File: src/rtl/reg_arb_pkg.sv
// reg_arb_pkg
//   Shared types and constants for the register access arbiter.
//   - state_t   : arbiter FSM states
//   - req_idx_t : requester index (0 = UART command path, 1 = local host)
//   - NUM_REQ   : number of requesters
//   - onehot_to_idx : converts a one-hot two-requester grant to an index

package reg_arb_pkg;

    localparam int NUM_REQ = 2;

    typedef logic req_idx_t;

    typedef enum logic [1:0] {
        IDLE       = 2'd0,
        WRITE      = 2'd1,
        READ_ISSUE = 2'd2,
        READ_WAIT  = 2'd3
    } state_t;

    // With only two requesters the index is simply the upper grant bit.
    function automatic req_idx_t onehot_to_idx(input logic [NUM_REQ-1:0] oh);
        return oh[1];
    endfunction

endpackage

File: src/rtl/rr_arbiter2.sv
// rr_arbiter2
//   Two-way round-robin grant selection.  Purely combinational.
//   Ports:
//     valid [1:0] : request valid per requester
//     last        : index of the requester granted most recently
//     grant [1:0] : one-hot grant, all zeros when nothing is valid
//   When both requesters are valid the one that was not granted last wins;
//   a lone valid requester is always granted.

module rr_arbiter2
    import reg_arb_pkg::*;
(
    input  logic [NUM_REQ-1:0] valid,
    input  req_idx_t           last,
    output logic [NUM_REQ-1:0] grant
);

    always_comb begin
        grant    = '0;
        grant[0] = valid[0] & (~valid[1] | (last == 1'b1));
        grant[1] = valid[1] & (~valid[0] | (last == 1'b0));
    end

endmodule

File: src/rtl/reg_access_arbiter.sv
// reg_access_arbiter
//   Arbitrates two requesters (0 = UART command path, 1 = local host) onto a
//   single register-file write port and read port, and routes read
//   responses back to the requester that issued the read.
//
//   Parameters:
//     WORD_WIDTH     : address width and serial word width
//     VALUE_WORDS    : register value width in words (D = VALUE_WORDS*WORD_WIDTH)
//     TIMEOUT_CYCLES : read-wait limit in clk cycles (1..65535)
//
//   Ports:
//     clk, i_reset_n                   : clock, asynchronous active-low reset
//     i_req_valid/we/addr/wdata [1:0]  : per-requester request
//     o_req_ready [1:0]                : request accepted this cycle
//     o_w_en/o_w_addr/o_w_data         : register-file write port
//     o_r_en/o_r_addr, i_r_data/valid  : register-file read port
//     o_rsp_valid [1:0], o_rsp_data,
//     o_rsp_err                        : read response, routed per requester
//     o_dbg_state                      : current FSM state (observation only)
//
//   Handshake: a request on requester k transfers on a rising edge where
//   i_req_valid[k] and o_req_ready[k] are both 1.  o_req_ready is only ever
//   asserted in IDLE, for at most one requester, and does not depend on
//   i_req_we/addr/wdata.  o_rsp_valid is a single-cycle pulse with no
//   back-pressure.
//
//   Build option: define REG_ARB_TIMEOUT_EN to enable the read timeout.
//   Without it READ_WAIT waits indefinitely and o_rsp_err is tied 0.

module reg_access_arbiter
    import reg_arb_pkg::*;
#(
    parameter int WORD_WIDTH     = 8,
    parameter int VALUE_WORDS    = 4,
    parameter int TIMEOUT_CYCLES = 255
) (
    input  logic                                      clk,
    input  logic                                      i_reset_n,
    input  logic [1:0]                                i_req_valid,
    input  logic [1:0]                                i_req_we,
    input  logic [1:0][WORD_WIDTH-1:0]                i_req_addr,
    input  logic [1:0][VALUE_WORDS*WORD_WIDTH-1:0]    i_req_wdata,
    output logic [1:0]                                o_req_ready,
    output logic                                      o_w_en,
    output logic [WORD_WIDTH-1:0]                     o_w_addr,
    output logic [VALUE_WORDS*WORD_WIDTH-1:0]         o_w_data,
    output logic                                      o_r_en,
    output logic [WORD_WIDTH-1:0]                     o_r_addr,
    input  logic [VALUE_WORDS*WORD_WIDTH-1:0]         i_r_data,
    input  logic                                      i_r_valid,
    output logic [1:0]                                o_rsp_valid,
    output logic [VALUE_WORDS*WORD_WIDTH-1:0]         o_rsp_data,
    output logic                                      o_rsp_err,
    output state_t                                    o_dbg_state
);

    localparam int D = VALUE_WORDS * WORD_WIDTH;

    if (TIMEOUT_CYCLES < 1 || TIMEOUT_CYCLES > 65535) begin : g_bad_timeout
        $error("reg_access_arbiter: TIMEOUT_CYCLES must be in 1..65535");
    end

    state_t               state_q, state_d;
    req_idx_t             last_q;
    req_idx_t             idx_q;
    req_idx_t             acc_idx;
    logic [NUM_REQ-1:0]   grant;
    logic                 accept;
    logic                 rsp_fire;
    logic [WORD_WIDTH-1:0] addr_q;
    logic [D-1:0]         data_q;
    logic [1:0]           rsp_valid_q;
    logic [D-1:0]         rsp_data_q;

    rr_arbiter2 u_rr (
        .valid (i_req_valid),
        .last  (last_q),
        .grant (grant)
    );

    assign acc_idx = onehot_to_idx(grant);
    assign accept  = (state_q == IDLE) && (grant != '0);

`ifdef REG_ARB_TIMEOUT_EN
    // The timeout fires after TIMEOUT_CYCLES full cycles spent in READ_WAIT,
    // i.e. on the cycle where the counter shows TIMEOUT_CYCLES-1.
    localparam logic [15:0] TIMEOUT_LAST = 16'(TIMEOUT_CYCLES - 1);

    logic [15:0] wait_cnt_q;
    logic        rsp_timeout;
    logic        rsp_err_q;
`endif

    // ------------------------------------------------------------------
    // FSM: state register
    // ------------------------------------------------------------------
    always_ff @(posedge clk or negedge i_reset_n) begin
        if (!i_reset_n) begin
            state_q <= IDLE;
        end else begin
            state_q <= state_d;
        end
    end

    // ------------------------------------------------------------------
    // FSM: next state
    // ------------------------------------------------------------------
    always_comb begin
        state_d  = state_q;
        rsp_fire = 1'b0;
`ifdef REG_ARB_TIMEOUT_EN
        rsp_timeout = 1'b0;
`endif
        case (state_q)
            IDLE: begin
                if (accept) begin
                    state_d = i_req_we[acc_idx] ? WRITE : READ_ISSUE;
                end
            end
            WRITE: begin
                state_d = IDLE;
            end
            READ_ISSUE: begin
                state_d = READ_WAIT;
            end
            READ_WAIT: begin
                // A response arriving on the limit cycle takes precedence.
                if (i_r_valid) begin
                    rsp_fire = 1'b1;
                    state_d  = IDLE;
                end
`ifdef REG_ARB_TIMEOUT_EN
                else if (wait_cnt_q == TIMEOUT_LAST) begin
                    rsp_fire    = 1'b1;
                    rsp_timeout = 1'b1;
                    state_d     = IDLE;
                end
`endif
            end
            default: begin
                state_d = IDLE;
            end
        endcase
    end

    // ------------------------------------------------------------------
    // Request capture and round-robin pointer
    // ------------------------------------------------------------------
    always_ff @(posedge clk or negedge i_reset_n) begin
        if (!i_reset_n) begin
            last_q <= 1'b1;
            idx_q  <= 1'b0;
            addr_q <= '0;
            data_q <= '0;
        end else if (accept) begin
            last_q <= acc_idx;
            idx_q  <= acc_idx;
            addr_q <= i_req_addr[acc_idx];
            data_q <= i_req_wdata[acc_idx];
        end
    end

    // ------------------------------------------------------------------
    // Read response
    // ------------------------------------------------------------------
    always_ff @(posedge clk or negedge i_reset_n) begin
        if (!i_reset_n) begin
            rsp_valid_q <= '0;
            rsp_data_q  <= '0;
        end else begin
            rsp_valid_q <= '0;
            if (rsp_fire) begin
                rsp_valid_q[idx_q] <= 1'b1;
`ifdef REG_ARB_TIMEOUT_EN
                rsp_data_q <= rsp_timeout ? '0 : i_r_data;
`else
                rsp_data_q <= i_r_data;
`endif
            end
        end
    end

`ifdef REG_ARB_TIMEOUT_EN
    always_ff @(posedge clk or negedge i_reset_n) begin
        if (!i_reset_n) begin
            wait_cnt_q <= '0;
            rsp_err_q  <= 1'b0;
        end else begin
            rsp_err_q <= rsp_fire & rsp_timeout;
            if ((state_q == READ_WAIT) && (state_d == READ_WAIT)) begin
                wait_cnt_q <= wait_cnt_q + 16'd1;
            end else begin
                wait_cnt_q <= '0;
            end
        end
    end

    assign o_rsp_err = rsp_err_q;
`else
    assign o_rsp_err = 1'b0;
`endif

    // ------------------------------------------------------------------
    // Outputs
    // ------------------------------------------------------------------
    assign o_req_ready = (state_q == IDLE) ? grant : 2'b00;
    assign o_w_en      = (state_q == WRITE);
    assign o_w_addr    = addr_q;
    assign o_w_data    = data_q;
    assign o_r_en      = (state_q == READ_ISSUE);
    assign o_r_addr    = addr_q;
    assign o_rsp_valid = rsp_valid_q;
    assign o_rsp_data  = rsp_data_q;
    assign o_dbg_state = state_q;

endmodule

File: config.mk
export PLATFORM = ihp-sg13g2
export DESIGN_NAME = reg_access_arbiter
export DESIGN_NICKNAME = d
export VERILOG_FILES = /design/src/rtl/reg_arb_pkg.sv /design/src/rtl/rr_arbiter2.sv /design/src/rtl/reg_access_arbiter.sv
export SDC_FILE = /design/constraint.sdc
export NUM_CORES = 1
export LEC_CHECK = 0
export BUFFER_PORTS_ARGS = -buffer_cell sg13g2_buf_4
export CAP_MARGIN = 10
export CORE_MARGIN = 30
export CORE_UTILIZATION = 46
export CTS_CLUSTER_SIZE = 6
export DETAILED_ROUTE_END_ITERATION = 8
export PLACE_DENSITY_LB_ADDON = 0.3
export REMOVE_ABC_BUFFERS = 1
export SLEW_MARGIN = 40
export SYNTH_ARGS = -nofsm -noshare
export SYNTH_HDL_FRONTEND = slang
export SYNTH_SLANG_ARGS = --single-unit
File: constraint.sdc
create_clock -name clk -period 1.1 [get_ports clk]
set_clock_uncertainty 0.15 [all_clocks]
set_input_delay 0.11 -clock clk [delete_from_list [all_inputs] [get_ports clk]]
set_output_delay 0.11 -clock clk [all_outputs]
set_load 0.005 [all_outputs]
File: ihp-sg13g2_excerpts/config.mk
# Some lines of ihp-sg13g2/config.mk
# The design's config.mk overrides what is set with ?=.
export DONT_USE_CELLS += \
sg13g2_lgcp_1 \
sg13g2_sighold \
sg13g2_slgcp_1 \
sg13g2_dfrbp_2
export IO_PLACER_V ?= Metal2
export IO_PLACER_H ?= Metal3
export CORE_MARGIN ?= 17.5
export PLACE_DENSITY ?= 0.65
export MIN_ROUTING_LAYER    ?= Metal2
export MAX_ROUTING_LAYER    ?= Metal5
File: ihp-sg13g2_excerpts/tech.lef
# Some lines of ihp-sg13g2/lef/sg13g2_tech.lef
LAYER Metal2
  TYPE ROUTING ;
  DIRECTION VERTICAL ;
  PITCH 0.48 ;
  WIDTH 0.20 ;
END Metal2
LAYER Metal3
  TYPE ROUTING ;
  DIRECTION HORIZONTAL ;
  PITCH 0.42 ;
  WIDTH 0.20 ;
END Metal3
LAYER Metal4
  TYPE ROUTING ;
  DIRECTION VERTICAL ;
  PITCH 0.48 ;
  WIDTH 0.20 ;
END Metal4
LAYER Metal5
  TYPE ROUTING ;
  DIRECTION HORIZONTAL ;
  PITCH 0.42 ;
  WIDTH 0.20 ;
END Metal5
# Some lines of ihp-sg13g2/lef/sg13g2_stdcell.lef
SITE CoreSite
  CLASS CORE ;
  SIZE 0.48 BY 3.78 ;
END CoreSite
File: ihp-sg13g2_excerpts/setRC.tcl
# Some lines of ihp-sg13g2/setRC.tcl
# kohm/um and pF/um, for estimates until the routed wires are extracted.
set_layer_rc -layer Metal2 -resistance 2.53519E-03 -capacitance 1.69121E-04
set_layer_rc -layer Metal3 -resistance 1.54329E-03 -capacitance 1.82832E-04
set_layer_rc -layer Metal4 -resistance 6.31424E-04 -capacitance 1.66454E-04
set_layer_rc -layer Metal5 -resistance 6.84051E-04 -capacitance 8.57431E-05
set_wire_rc -signal -resistance 2.07259E-03 -capacitance 1.73072E-04
set_wire_rc -clock -resistance 2.48603E-03 -capacitance 1.44812E-04
File: ihp-sg13g2_excerpts/cells.lib
/* An excerpt, not the whole library; the values are those that the flow read. It holds, for a
   selection of cell families, the type with the most instances after synthesis (run 1). Some cells
   of the worst setup path after layout (run 1) are included. Some of that path's arcs have their
   delay table, with only the index points near the path's slews and loads. Further tables are
   examples, with their first few index points only. Other cells, attributes and tables are omitted.
   */
/* ihp-sg13g2/lib/sg13g2_stdcell_typ_1p20V_25C.lib */
library (sg13g2_stdcell_typ_1p20V_25C) {
  delay_model : table_lookup;
  capacitive_load_unit (1,pf);
  leakage_power_unit : "1pW";
  time_unit : "1ns";
  voltage_unit : "1V";
  nom_temperature : 25;
  nom_voltage : 1.2;
  operating_conditions (sg13g2_stdcell_typ_1p20V_25C) {
    process : 1;
    temperature : 25;
    voltage : 1.2;
  }
  power_lut_template (POWER_7x7ds1) {
    variable_1 : input_transition_time;
    variable_2 : total_output_net_capacitance;
  }
  lu_table_template (TIMING_DELAY_7x7ds1) {
    variable_1 : input_net_transition;
    variable_2 : total_output_net_capacitance;
  }
  power_lut_template (passive_POWER_7x1ds1) {
    variable_1 : input_transition_time;
  }
  cell (sg13g2_a22oi_1) {
    area : 10.8486;
    cell_leakage_power : 138.865;
    pin (Y) {
      direction : "output";
      function : "!((A1*A2)+(B1*B2))";
    }
    pin (A1) {
      direction : "input";
      capacitance : 0.00310361;
    }
    pin (A2) {
      direction : "input";
      capacitance : 0.00309569;
    }
    pin (B1) {
      direction : "input";
      capacitance : 0.00303787;
    }
    pin (B2) {
      direction : "input";
      capacitance : 0.00301539;
    }
  }
  cell (sg13g2_and2_2) {
    area : 10.8864;
    pin (X) {
      direction : "output";
      function : "(A*B)";
      timing () {
        related_pin : "A";
        timing_sense : positive_unate;
        timing_type : combinational;
        cell_rise (TIMING_DELAY_7x7ds1) {
          index_1 ("0.0186, 0.0966, 0.174");
          index_2 ("0.001, 0.0468");
          values ( \
            "0.0820807, 0.159907", \
            "0.118442, 0.19711", \
            "0.144467, 0.225039" \
          );
        }
      }
    }
    pin (A) {
      direction : "input";
      capacitance : 0.00253864;
    }
    pin (B) {
      direction : "input";
      capacitance : 0.00255322;
    }
  }
  cell (sg13g2_buf_8) {
    area : 23.5872;
    pin (X) {
      direction : "output";
      function : "A";
      timing () {
        related_pin : "A";
        timing_sense : positive_unate;
        timing_type : combinational;
        cell_rise (TIMING_DELAY_7x7ds1) {
          index_1 ("0.0186, 0.0966, 0.174");
          index_2 ("0.001, 0.1872, 0.312");
          values ( \
            "0.0558704, 0.128711, 0.172578", \
            "0.0936785, 0.167695, 0.211413", \
            "0.118276, 0.194256, 0.23788" \
          );
        }
      }
    }
    pin (A) {
      direction : "input";
      capacitance : 0.00856578;
    }
  }
  cell (sg13g2_dfrbpq_1) {
    area : 48.9888;
    cell_leakage_power : 510.516;
    pin (Q) {
      direction : "output";
      function : "IQ";
    }
    pin (CLK) {
      direction : "input";
      capacitance : 0.00276968;
      internal_power () {
        rise_power (passive_POWER_7x1ds1) {
          index_1 ("0.0186, 0.0966, 0.174");
          values ( \
            "0.0110468, 0.0106605, 0.0106869" \
          );
        }
      }
    }
    pin (D) {
      direction : "input";
      capacitance : 0.00141962;
    }
    pin (RESET_B) {
      direction : "input";
      capacitance : 0.00508666;
    }
    ff (IQ,IQN) {
      clear : "RESET_B'";
      clocked_on : "CLK";
      next_state : "D";
    }
  }
  cell (sg13g2_dfrbpq_2) {
    area : 50.8032;
    pin (Q) {
      direction : "output";
      function : "IQ";
      timing () {
        related_pin : "CLK";
        timing_sense : non_unate;
        timing_type : rising_edge;
        cell_rise (TIMING_DELAY_7x7ds1) {
          index_1 ("0.0186, 0.0966");
          index_2 ("0.001, 0.0468, 0.078");
          values ( \
            "0.167479, 0.239245, 0.282804", \
            "0.205028, 0.276785, 0.320311" \
          );
        }
      }
    }
    pin (CLK) {
      direction : "input";
      capacitance : 0.00277906;
    }
    pin (D) {
      direction : "input";
      capacitance : 0.00142328;
    }
    pin (RESET_B) {
      direction : "input";
      capacitance : 0.00513072;
    }
    ff (IQ,IQN) {
      clear : "RESET_B'";
      clocked_on : "CLK";
      next_state : "D";
    }
  }
  cell (sg13g2_inv_1) {
    area : 5.4432;
    cell_leakage_power : 63.0032;
    pin (Y) {
      direction : "output";
      function : "!(A)";
    }
    pin (A) {
      direction : "input";
      capacitance : 0.00286745;
    }
  }
  cell (sg13g2_mux2_1) {
    area : 18.144;
    cell_leakage_power : 246.339;
    pin (X) {
      direction : "output";
      function : "(!S*A0)+(S*A1)";
      internal_power () {
        related_pin : "S";
        rise_power (POWER_7x7ds1) {
          index_1 ("0.0186, 0.0966");
          index_2 ("0.001, 0.0234, 0.039");
          values ( \
            "0.00907677, 0.00945737, 0.00948487", \
            "0.00898543, 0.00934673, 0.00940513" \
          );
        }
      }
    }
    pin (A0) {
      direction : "input";
      capacitance : 0.00278055;
    }
    pin (A1) {
      direction : "input";
      capacitance : 0.00288461;
    }
    pin (S) {
      direction : "input";
      capacitance : 0.00505031;
    }
  }
  cell (sg13g2_nand2_1) {
    area : 7.2576;
    cell_leakage_power : 81.2456;
    pin (Y) {
      direction : "output";
      function : "!(A*B)";
    }
    pin (A) {
      direction : "input";
      capacitance : 0.00288593;
    }
    pin (B) {
      direction : "input";
      capacitance : 0.00297812;
    }
  }
  cell (sg13g2_nand2b_2) {
    area : 14.5152;
    pin (Y) {
      direction : "output";
      function : "!(!A_N*B)";
      timing () {
        related_pin : "A_N";
        timing_sense : positive_unate;
        timing_type : combinational;
        cell_rise (TIMING_DELAY_7x7ds1) {
          index_1 ("0.0186, 0.0966, 0.174");
          index_2 ("0.001, 0.0468");
          values ( \
            "0.0679004, 0.13623", \
            "0.107314, 0.176272", \
            "0.133942, 0.204032" \
          );
        }
      }
    }
    pin (A_N) {
      direction : "input";
      capacitance : 0.00219968;
    }
    pin (B) {
      direction : "input";
      capacitance : 0.00561566;
    }
  }
}
# [After elaboration in Yosys (flattened, before gate mapping)]
# Index checks and enable logic that the tools add are counted.
[word_totals] ramBits=0 latchBits=0 wordCells=43 n_memories=0 romBits=0 output_inout_bits=89 regBits=78
[op_classes] n_mul=0 n_reduce_logical=5 n_eq_ne=5 bitwise=7 add_sub_neg=0 shift=0 mux=16 div=0 magnitude_cmp=3
[ops] cell="32-bit 2-to-1 mux" n=2
[ops] cell="8-bit 2-to-1 mux" n=2
[ops] cell="2-bit 2-to-1 mux" n=5
[ops] cell="2-bit one-hot mux with 4 select lines" n=1
[ops] cell="1-bit 2-to-1 mux" n=5
[ops] cell="2-bit equality test, second input constant" n=2
[ops] cell="1-bit by 2-bit less-than comparator with 1-bit output, second input constant" n=2
[ops] cell="2-bit inequality test, second input constant" n=2
[ops] cell="1-bit inverter" n=3
[ops] cell="1-bit bitwise AND" n=2
[ops] cell="2-bit by 1-bit equality test with 1-bit output, second input constant" n=1
[ops] cell="1-bit logical AND" n=2
[ops] cell="2-bit zero test" n=1
[ops] cell="1-bit OR" n=2
[ops] cell="2-bit AND reduction" n=1
[ops] cell="2-bit nonzero test" n=1
[ops] cell="1-bit demux with 1-bit select" n=1
[ops] cell="1-bit >= comparator, second input constant" n=1

# [Longest topological paths before layout]
# Gate-level depths: netlist (run 1).
[logic_depth] ltp_word=8 depth_mapped=8 ltp_nobuf=6

# [Modules after synthesis]
# A second synthesis (run 1) with hierarchy kept.
[unflattened] cells_unflattened=307 area_unflattened_um2=6497.3
[modules_own_cells] mod="reg_access_arbiter" area_per_inst_um2=6464.6 instances=1 cells_per_inst=303
[modules_own_cells] mod="rr_arbiter2" area_per_inst_um2=32.7 instances=1 cells_per_inst=4

# [Worst setup path before layout (run 1)]
# Ideal clock, no wire load.
[synth_timing] path_type="reg2reg" startpoint="register state_q[1] (netlist: o_dbg_state[1])" endpoint="register addr_q[6] (netlist: o_r_addr[6])" slack_ns=0.100 arrival_ns=0.733 t_required_ns=0.832 path_buffers=2 stages_incl_launch_ff=7 path_cell_list="dfrbpq_1 > nor2_2 > and3_1 > buf_2 > buf_2 > a22oi_1 > nand2_1"
[synth_via] elab_chain_len=2
[synth_lines] item="from (decl)" line_no="reg_access_arbiter.sv:63" text="state_t state_q, state_d;"
[synth_lines] item="from (signal assigned)" line_no="reg_access_arbiter.sv:101" text="state_q <= state_d;"
[synth_lines] item="2-bit zero test" line_no="reg_access_arbiter.sv:82" text="assign accept = (state_q == IDLE) && (grant != '0);"
[synth_lines] item="1-bit logical AND" line_no="reg_access_arbiter.sv:82"
[synth_lines] item="to (signal assigned)" line_no="reg_access_arbiter.sv:158" text="addr_q <= i_req_addr[acc_idx];"
[synth_lines] item="to (decl)" line_no="reg_access_arbiter.sv:70" text="logic [WORD_WIDTH-1:0] addr_q;"
# Every way passes these cells.
# A chain may end at the register's enable or synchronous reset.

# [Worst setup path in the final report (run 1)]
[layout_timing] startpoint="register last_q" endpoint="register state_q[1] (netlist: o_dbg_state[1])"
[layout_via] elab_chain_len=8 word_cells_on_any_way=14 classes_between="1 x eq/ne; 5 x mux; 5 x bitwise; 3 x reduce/logical"
[layout_lines] item="from (decl)" line_no="reg_access_arbiter.sv:64" text="req_idx_t last_q;"
[layout_lines] item="from (signal assigned)" line_no="reg_access_arbiter.sv:156" text="last_q <= acc_idx;"
[layout_lines] item="1-bit inverter" line_no="rr_arbiter2.sv:21" text="grant[1] = valid[1] & (~valid[0] | (last == 1'b0));"
[layout_lines] item="1-bit OR" line_no="rr_arbiter2.sv:21"
[layout_lines] item="1-bit bitwise AND" line_no="rr_arbiter2.sv:21"
[layout_lines] item="1-bit 2-to-1 mux (not written as such) (2 in series)" line_no="reg_access_arbiter.sv:117" text="state_d = i_req_we[acc_idx] ? WRITE : READ_ISSUE;"
[layout_lines] item="2-bit 2-to-1 mux" line_no="reg_access_arbiter.sv:117"
[layout_lines] item="2-bit 2-to-1 mux" line_no="reg_access_arbiter.sv:116" text="if (accept) begin"
[layout_lines] item="2-bit one-hot mux with 4 select lines" line_no="reg_access_arbiter.sv:114" text="case (state_q)"
# Several ways; a longest one is shown, not always the timed one. The select of a mux whose other input is x is not followed.

# [The excerpt's cells in the synthesized netlist (run 1)]
[synth_cells_by_type] cell="dfrbpq_1" n=78 total_area_um2=3821.1
[synth_cells_by_type] cell="nand2_1" n=64 total_area_um2=464.5
[synth_cells_by_type] cell="a22oi_1" n=41 total_area_um2=444.8
[synth_cells_by_type] cell="mux2_1" n=33 total_area_um2=598.8
[synth_cells_by_type] cell="inv_1" n=21 total_area_um2=114.3
[synth_cells_by_type] cell="buf_8" n=2 total_area_um2=47.2
[synth_cells_by_type] cell="nand2b_2" n=1 total_area_um2=14.5
[synth_cells_by_type] cell="types not in the excerpt (15)" n=65 total_area_um2=571.5
[synth_cells_by_type] cell="total" n=305 total_area_um2=6076.7

# [Worst setup path after layout (run 1), arc by arc]
# Loads are pin plus wire capacitance. Wire resistance can move a delay away from a plain table lookup.
[layout_launch] path_type="reg2reg" launch_clock_arrival_ns=0.3417
[layout_arcs] cell="dfrbpq_2" pins="CLK -> Q" edge_in_out="rise -> rise" wire_delay_in_ns=0.0000 input_slew_ns=0.0366 fanout=2 load_cap_pF=0.0147 cell_delay_ns=0.1975
[layout_arcs] cell="nand2b_2" pins="A_N -> Y" edge_in_out="rise -> rise" wire_delay_in_ns=0.0001 input_slew_ns=0.0430 fanout=2 load_cap_pF=0.0109 cell_delay_ns=0.0950
[layout_arcs] cell="and2_2" pins="A -> X" edge_in_out="rise -> rise" wire_delay_in_ns=0.0001 input_slew_ns=0.0396 fanout=2 load_cap_pF=0.0135 cell_delay_ns=0.1131
[layout_arcs] cell="buf_1" pins="A -> X" edge_in_out="rise -> rise" wire_delay_in_ns=0.0002 input_slew_ns=0.0450 fanout=2 load_cap_pF=0.0263 cell_delay_ns=0.1346
[layout_arcs] cell="buf_8" pins="A -> X" edge_in_out="rise -> rise" wire_delay_in_ns=0.0005 input_slew_ns=0.1132 fanout=5 load_cap_pF=0.0428 cell_delay_ns=0.1154
[layout_arcs] cell="mux2_1" pins="S -> X" edge_in_out="rise -> fall" wire_delay_in_ns=0.0008 input_slew_ns=0.0372 fanout=1 load_cap_pF=0.0115 cell_delay_ns=0.1773
[layout_arcs] cell="o21ai_1" pins="A2 -> Y" edge_in_out="fall -> rise" wire_delay_in_ns=0.0002 input_slew_ns=0.0581 fanout=1 load_cap_pF=0.0124 cell_delay_ns=0.1556
[layout_path_end] arrival_ns=1.3325 t_required_ns=1.1385 slack_ns=-0.1940

==> results of run 1 <==
==> synthesized netlist by cell type <==
cell type	count	area (µm²)
dfrbpq_1	78	3821
nand2_1	64	464.5
a22oi_1	41	444.8
mux2_1	33	598.8
inv_1	21	114.3
a21oi_1	20	181.4
buf_1	17	123.4
buf_2	10	90.72
o21ai_1	4	36.29
and2_1	2	18.14
buf_8	2	47.17
nor2_1	2	14.52
nor2b_1	2	18.14
a21o_1	1	12.70
and3_1	1	12.70
buf_4	1	14.52
inv_4	1	10.89
nand2_2	1	10.89
nand2b_2	1	14.52
nand3_1	1	9.072
nor2_2	1	10.89
tielo	1	7.258
==> tightest hold or removal path: stages <==
cell and delay, ns:
buf_4 0.08, nand2b_2 0.05, buf_1 0.12, a22oi_1 0.12, o21ai_1 0.07
==> sequential cells by signal, summed over array words and instances, names as in the netlist <==
register,cells
o_rsp_data,32
o_w_data,32
o_r_addr,8
o_dbg_state,2
o_rsp_valid,2
idx_q,1
last_q,1
==> layer usage <==
layer   track usage [%]  wire length, µm  vias to the layer above  part of all wire (%)
Metal3            15.34            11850                      436                    37
Metal4            2.019             4474                        6                    14
Metal5                0               37                        -                  0.11
Metal1                -                -                     1877                     -
Metal2            29.80            15850                     2302                    49
==> power groups by stage <==
stage          Clock (mW)  Combinational, mW  Sequential, mW
2_1_floorplan           0               1.38            6.19
3_3_place_gp            0               4.09            6.23
3_5_place_dp            0               4.21            6.27
4_1_cts              1.85               4.59            6.26
5_1_grt              2.02               6.28            6.51
6_report             1.95               5.99            6.45
==> final cells by class <==
class / instances / area (µm²) / share of cell area, %
Sequential cell: 78 / 3827 / 30.89
Multi-Input combinational cell: 174 / 1936 / 15.63
Tie cell: 1 / 7.258 / 0.05859
Timing Repair Buffer: 400 / 6089 / 49.16
Clock inverter: 2 / 10.89 / 0.08789
Inverter: 22 / 125.2 / 1.011
Clock buffer: 17 / 391.9 / 3.164
==> what timing repair did <==
item                                    4_1_cts  5_1_grt
hold buffers                                113        5
resized for setup                            12       71
endpoints found under the hold margin        88        6
endpoints found under the setup margin        5       79
gates cloned                                  0        0
setup buffers                                11       15
pin swaps                                     3       31
==> cells by family after synthesis <==
family                 synth area share (%)
AOI/OAI and AO/OA                     11.11
buffers and inverters                 6.599
DFF                                   62.88
muxes                                 9.853
other                                0.1194
and+or+nand+nor                       9.435
==> final timing paths <==
check / from / to / depth (start not counted)
min in group asynchronous: i_reset_n / o_rsp_data[26]$_DFFE_PN0P_ / 3
worst max register to register: last_q$_DFFE_PN1P_ / o_dbg_state[1]$_DFFE_PN0P_ / 6
worst min-delay path: i_req_valid[0] / o_dbg_state[0]$_DFFE_PN0P_ / 5
worst min register to register: idx_q$_DFFE_PN0P_ / o_rsp_valid[0]$_DFF_PN0_ / 1
worst max-delay path: last_q$_DFFE_PN1P_ / o_dbg_state[1]$_DFFE_PN0P_ / 6
max in group asynchronous: i_reset_n / o_w_data[21]$_DFFE_PN0P_ / 4
==> out/results.txt, run 1 <==
Status - finished with violations
Failing checks - max-fanout violations, negative setup slack
RePlAce Congestion - 0.6102
Worst-Skew Late Latency - 0.34 ns
Tapcell count - 0
Global-route wire length before repair - 36.73 mm
Hold_ws - 0.08975 ns
Routed len/inst - 46.41 µm
CTS tree - built
Clock Power Share - 13.5%
Initial antenna violation count - 0
Aggregate routed wire length - 32.21 mm
Area grow syn2layout - 103.8%
Commonest cells after routing, fill and taps aside - 209 x buf_4, 118 x dlygate4sd3_1, 75 x dfrbpq_1, 59 x nand2_1, 44 x buf_8
Total gr overflow - 0
Sw power - 4.033 mW
Mapped Cells - 305
Non-filler instance count after layout - 694
Mean Syn Cell Area - 19.93 µm²
Most common cell after layout, fill and taps aside - buf_4
Setup_tns - -4.580 ns
Fillers - 183
RSZ-0062 raised after global routing - true
Core area - 12950 µm²
Post-Layout Inst Area - 12390 µm²
Crit path time final - 1.294 ns
CTS root buf - buf_4
Placed Cells - 532
Share of post-route cells with drive strength above 1 - 43.52%
Worst setup margin - -0.1940 ns
Cell internal pwr - 10.36 mW
Sequential-to-total area share from yosys stat - 62.88%
Fmax - 0.7728 GHz
Crit. End Element - flop
DIE AREA - 30610 µm²
Vias - 4621
CP cell instances - nand2b_2 > and2_2 > buf_1 > buf_8 > mux2_1 > o21ai_1
CP max FO - 5
Leak - 234.9 nW
Total Nets Final - 813
Setup slack, reg-to-reg - -0.19 ns
Slew @ Worst Pin - 0.3189 ns
Max-fanout violation count - 1
Period utilization - 117.6%
Unique masters post-synth - 22
Critical Path Max Stage Delay - 0.20 ns
Gr usage total - 11.32%
First-pass DRT Iterations - 4
Power, Total - 14.39 mW
Pin count of the biggest net entering global routing - 17
WP data required - 1.14 ns
DR iter-0 viols - 438
Worst setup SP type - flop
Area after DPL - 9330 µm²
Routed Antenna Nets - 0
Inserted Diodes - 0
DRC - 0
Rel. slew slack - 87.28%
Post-DP HPWL - 16.17 mm
H-tree levels - 4
Place WS - -0.0004199 ns
Final Hold Viols - 0
Clk buf depth - 2
CTS buffer count - 17
Synthesized flop and latch total - 78
Post-layout utilization of the core - 95.62%
Seq pwr share - 44.8%
Vias per cell - 6.659
Min-delay worst type - in -> reg
Yosys Warn Count - 1
Initial Util - 46.92%
Vias in the first global route - 4164
Slew Viols, Final - 0
PD cells - 1162 nW/µm²
# rows - 30
Buffers added on ports - 206
Slowest stage cell, crit path - dfrbpq_2
Worst Path Arrival - 1.33 ns
Maximum VDD drop - 18.81 mV
Setup CP Type - reg -> reg
Final setup vio count - 50
Worst path top cell family by delay - buffers and inverters
Die height - 175.0 µm
Power share of the combinational group - 41.6%
Die Wd - 175.0 µm
Mapped Area - 6078 µm²
Switching share of power - 28.03%
TritonCTS Sinks - 78
Max Cap Violations - 0
WP buf/inv - 2
Worst-path clk slew - 0.04 ns
IO Count - 208
Note: power is estimated with default switching activity, not from simulation.
==> run 2, diff against run 1 <==
==> constraint.sdc (replaced) <==
create_clock -name clk -period 1.1 [get_ports clk]
set_clock_uncertainty 0.15 [all_clocks]
set_input_delay 0.165 -clock clk [delete_from_list [all_inputs] [get_ports clk]]
set_output_delay 0.165 -clock clk [all_outputs]
set_load 0.005 [all_outputs]
==> out/results.txt, run 2 (same netlist as run 1, synthesis figures left out) <==
RSZ-0062 raised after global routing - true
CTS root buf - buf_4
Worst-path clk slew - 0.04 ns (about the same)
Share of post-route cells with drive strength above 1 - 43.26% (-0.26 points)
Storage cell area - 3825 µm² (about the same)
Worst path top cell family by delay - buffers and inverters
Area after DPL - 9330 µm² (unchanged)
Core area - 12950 µm² (unchanged)
Routed Antenna Nets - 0 (unchanged)
Final setup vio count - 75 (+50%)
Total gr overflow - 0 (unchanged)
Worst Path Arrival - 1.41 ns (+0.08 ns)
Die height - 175.0 µm (unchanged)
Routed len/inst - 39.35 µm (-15%)
Die Wd - 175.0 µm (unchanged)
Slowest stage cell, crit path - buf_1
Vias in the first global route - 4167 (+0.072%)
Post-Layout Inst Area - 12130 µm² (-2.1%)
Area occupied by multi-input gates - 1963 µm² (+1.4%)
DIE AREA - 30610 µm² (unchanged)
CTS buffer count - 17 (unchanged)
Setup_tns - -9.522 ns (-4.941 ns)
Rel. slew slack - 90.42% (+3.1 points)
Max-fanout violation count - 1 (unchanged)
DR iter-0 viols - 287 (-34%)
Max Cap Violations - 0 (unchanged)
Critical Path Max Stage Delay - 0.21 ns (about the same)
Fillers - 248 (+36%)
Area grow syn2layout - 99.49%
Maximum VDD drop - 18.51 mV (-1.6%)
Pin count of the biggest net entering global routing - 17 (unchanged)
Status - finished with violations
Post-DP HPWL - 16.09 mm (-0.50%)
Crit. End Element - flop
Worst setup margin - -0.2459 ns (-0.05193 ns)
Placed Cells - 533 (+0.19%)
Slew @ Worst Pin - 0.2403 ns (-0.07864 ns)
Fmax - 0.7430 GHz (-3.9%)
Crit path time final - 1.346 ns (+0.05193 ns)
Inserted Diodes - 0 (unchanged)
DRC - 0 (unchanged)
Initial Util - 46.92% (unchanged)
First-pass DRT Iterations - 4 (unchanged)
WP data required - 1.17 ns (+0.03 ns)
Period utilization - 122.4% (+4.7 points)
Most common cell after layout, fill and taps aside - buf_4
Min-delay worst type - in -> reg
Tapcell count - 0 (unchanged)
# rows - 30 (unchanged)
H-tree levels - 4 (unchanged)
Buffers added on ports - 206 (unchanged)
WP buf/inv - 5 (+3)
Hold_ws - 0.003910 ns (-0.08584 ns)
RePlAce Congestion - 0.6082 (-0.33%)
Gr usage total - 11.33% (about the same)
Worst-Skew Late Latency - 0.34 ns (about the same)
Slew Viols, Final - 0 (unchanged)
PD cells - 1127 nW/µm² (-3.0%)
Vias - 4106 (-11%)
Worst setup SP type - flop
Clk buf depth - 2 (unchanged)
Setup slack, reg-to-reg - -0.25 ns (-0.05 ns)
Aggregate routed wire length - 26.84 mm (-17%)
Vias per cell - 6.021 (-9.6%)
Non-filler instance count after layout - 682 (-1.7%)
Total Nets Final - 801 (-1.5%)
Leak - 233.0 nW (-0.84%)
Setup CP Type - reg -> reg
CTS tree - built
CP cell instances - nor2_2 > buf_2 > buf_8 > nand2_2 > inv_4 > buf_1 > buf_4 > a22oi_1 > nand2_1
Initial antenna violation count - 0 (unchanged)
Global-route wire length before repair - 36.96 mm (+0.65%)
Final Hold Viols - 0 (unchanged)
IO Count - 208 (unchanged)
Power, Total - 13.66 mW (-5.1%)
TritonCTS Sinks - 78 (unchanged)
CP max FO - 8 (+3)
Failing checks - max-fanout violations, negative setup slack
Commonest cells after routing, fill and taps aside - 215 x buf_4, 116 x dlygate4sd3_1, 76 x dfrbpq_1, 61 x nand2_1, 41 x a22oi_1
-- run 2: cell types whose count changed in the layout (fill, tap and decap cells not counted), sizes merged --
cell         delta
buf            -10
dlygate4sd3     -2
-- run 2: final timing paths --
check	from	end	cells past startpoint
setup reg to reg	o_dbg_state[1]$_DFFE_PN0P_	o_r_addr[5]$_DFFE_PN0P_	9
hold reg to reg	idx_q$_DFFE_PN0P_	o_rsp_valid[0]$_DFF_PN0_	1
min in group asynchronous	i_reset_n	o_rsp_data[28]$_DFFE_PN0P_	2
setup / recovery	o_dbg_state[1]$_DFFE_PN0P_	o_r_addr[5]$_DFFE_PN0P_	9
max in group asynchronous	i_reset_n	o_w_data[31]$_DFFE_PN0P_	4
hold / removal	i_req_valid[1]	o_dbg_state[0]$_DFFE_PN0P_	4
-- run 2: worst min-delay path: cells and delay by family --
kind	cells	cell delay [ns]
compound gates	2	0.16
simple gates	1	0.07
buf+inv	1	0.07
-- run 2: layer usage --
layer | global-route usage [%] | routed length [µm]
Metal2 | 29.85 | 14410
Metal3 | 15.67 | 10290
Metal4 | 1.572 | 2116
Metal5 | 0 | 24
-- run 2: what timing repair did --
| item | CTS | global route |
|---|---|---|
| setup buffers | 13 | 3 |
| resized for setup | 42 | 20 |
| endpoints found under the setup margin | 29 | 80 |
| endpoints found under the hold margin | 81 | 3 |
| pin swaps | 7 | 7 |
| hold buffers | 114 | 2 |
-- run 2: stage by stage --
stage,setup slack [ns],util (%)
floorplan,-1.029,-
finish,-0.2459,93.60
global route,-0.3082,93.60
global placement,0.02348,72.02
CTS,-0.2270,92.30
detailed placement,-0.05505,72.02
-- run 2: cell type report --
class | instances | share of cell area (%)
Timing Repair Buffer | 388 | 47.85
Clock buffer | 17 | 3.232
Tie cell | 1 | 0.05985
Inverter | 22 | 1.032
Multi-Input combinational cell | 174 | 16.19
Sequential cell | 78 | 31.54
Clock inverter | 2 | 0.08978
-- run 2: where the power goes --
part           internal, mW  switching, mW  total, mW
combinational          3.26           2.18       5.44
sequential             5.73          0.604       6.34
clock                  1.10          0.778       1.88
total                  10.1           3.56       13.7
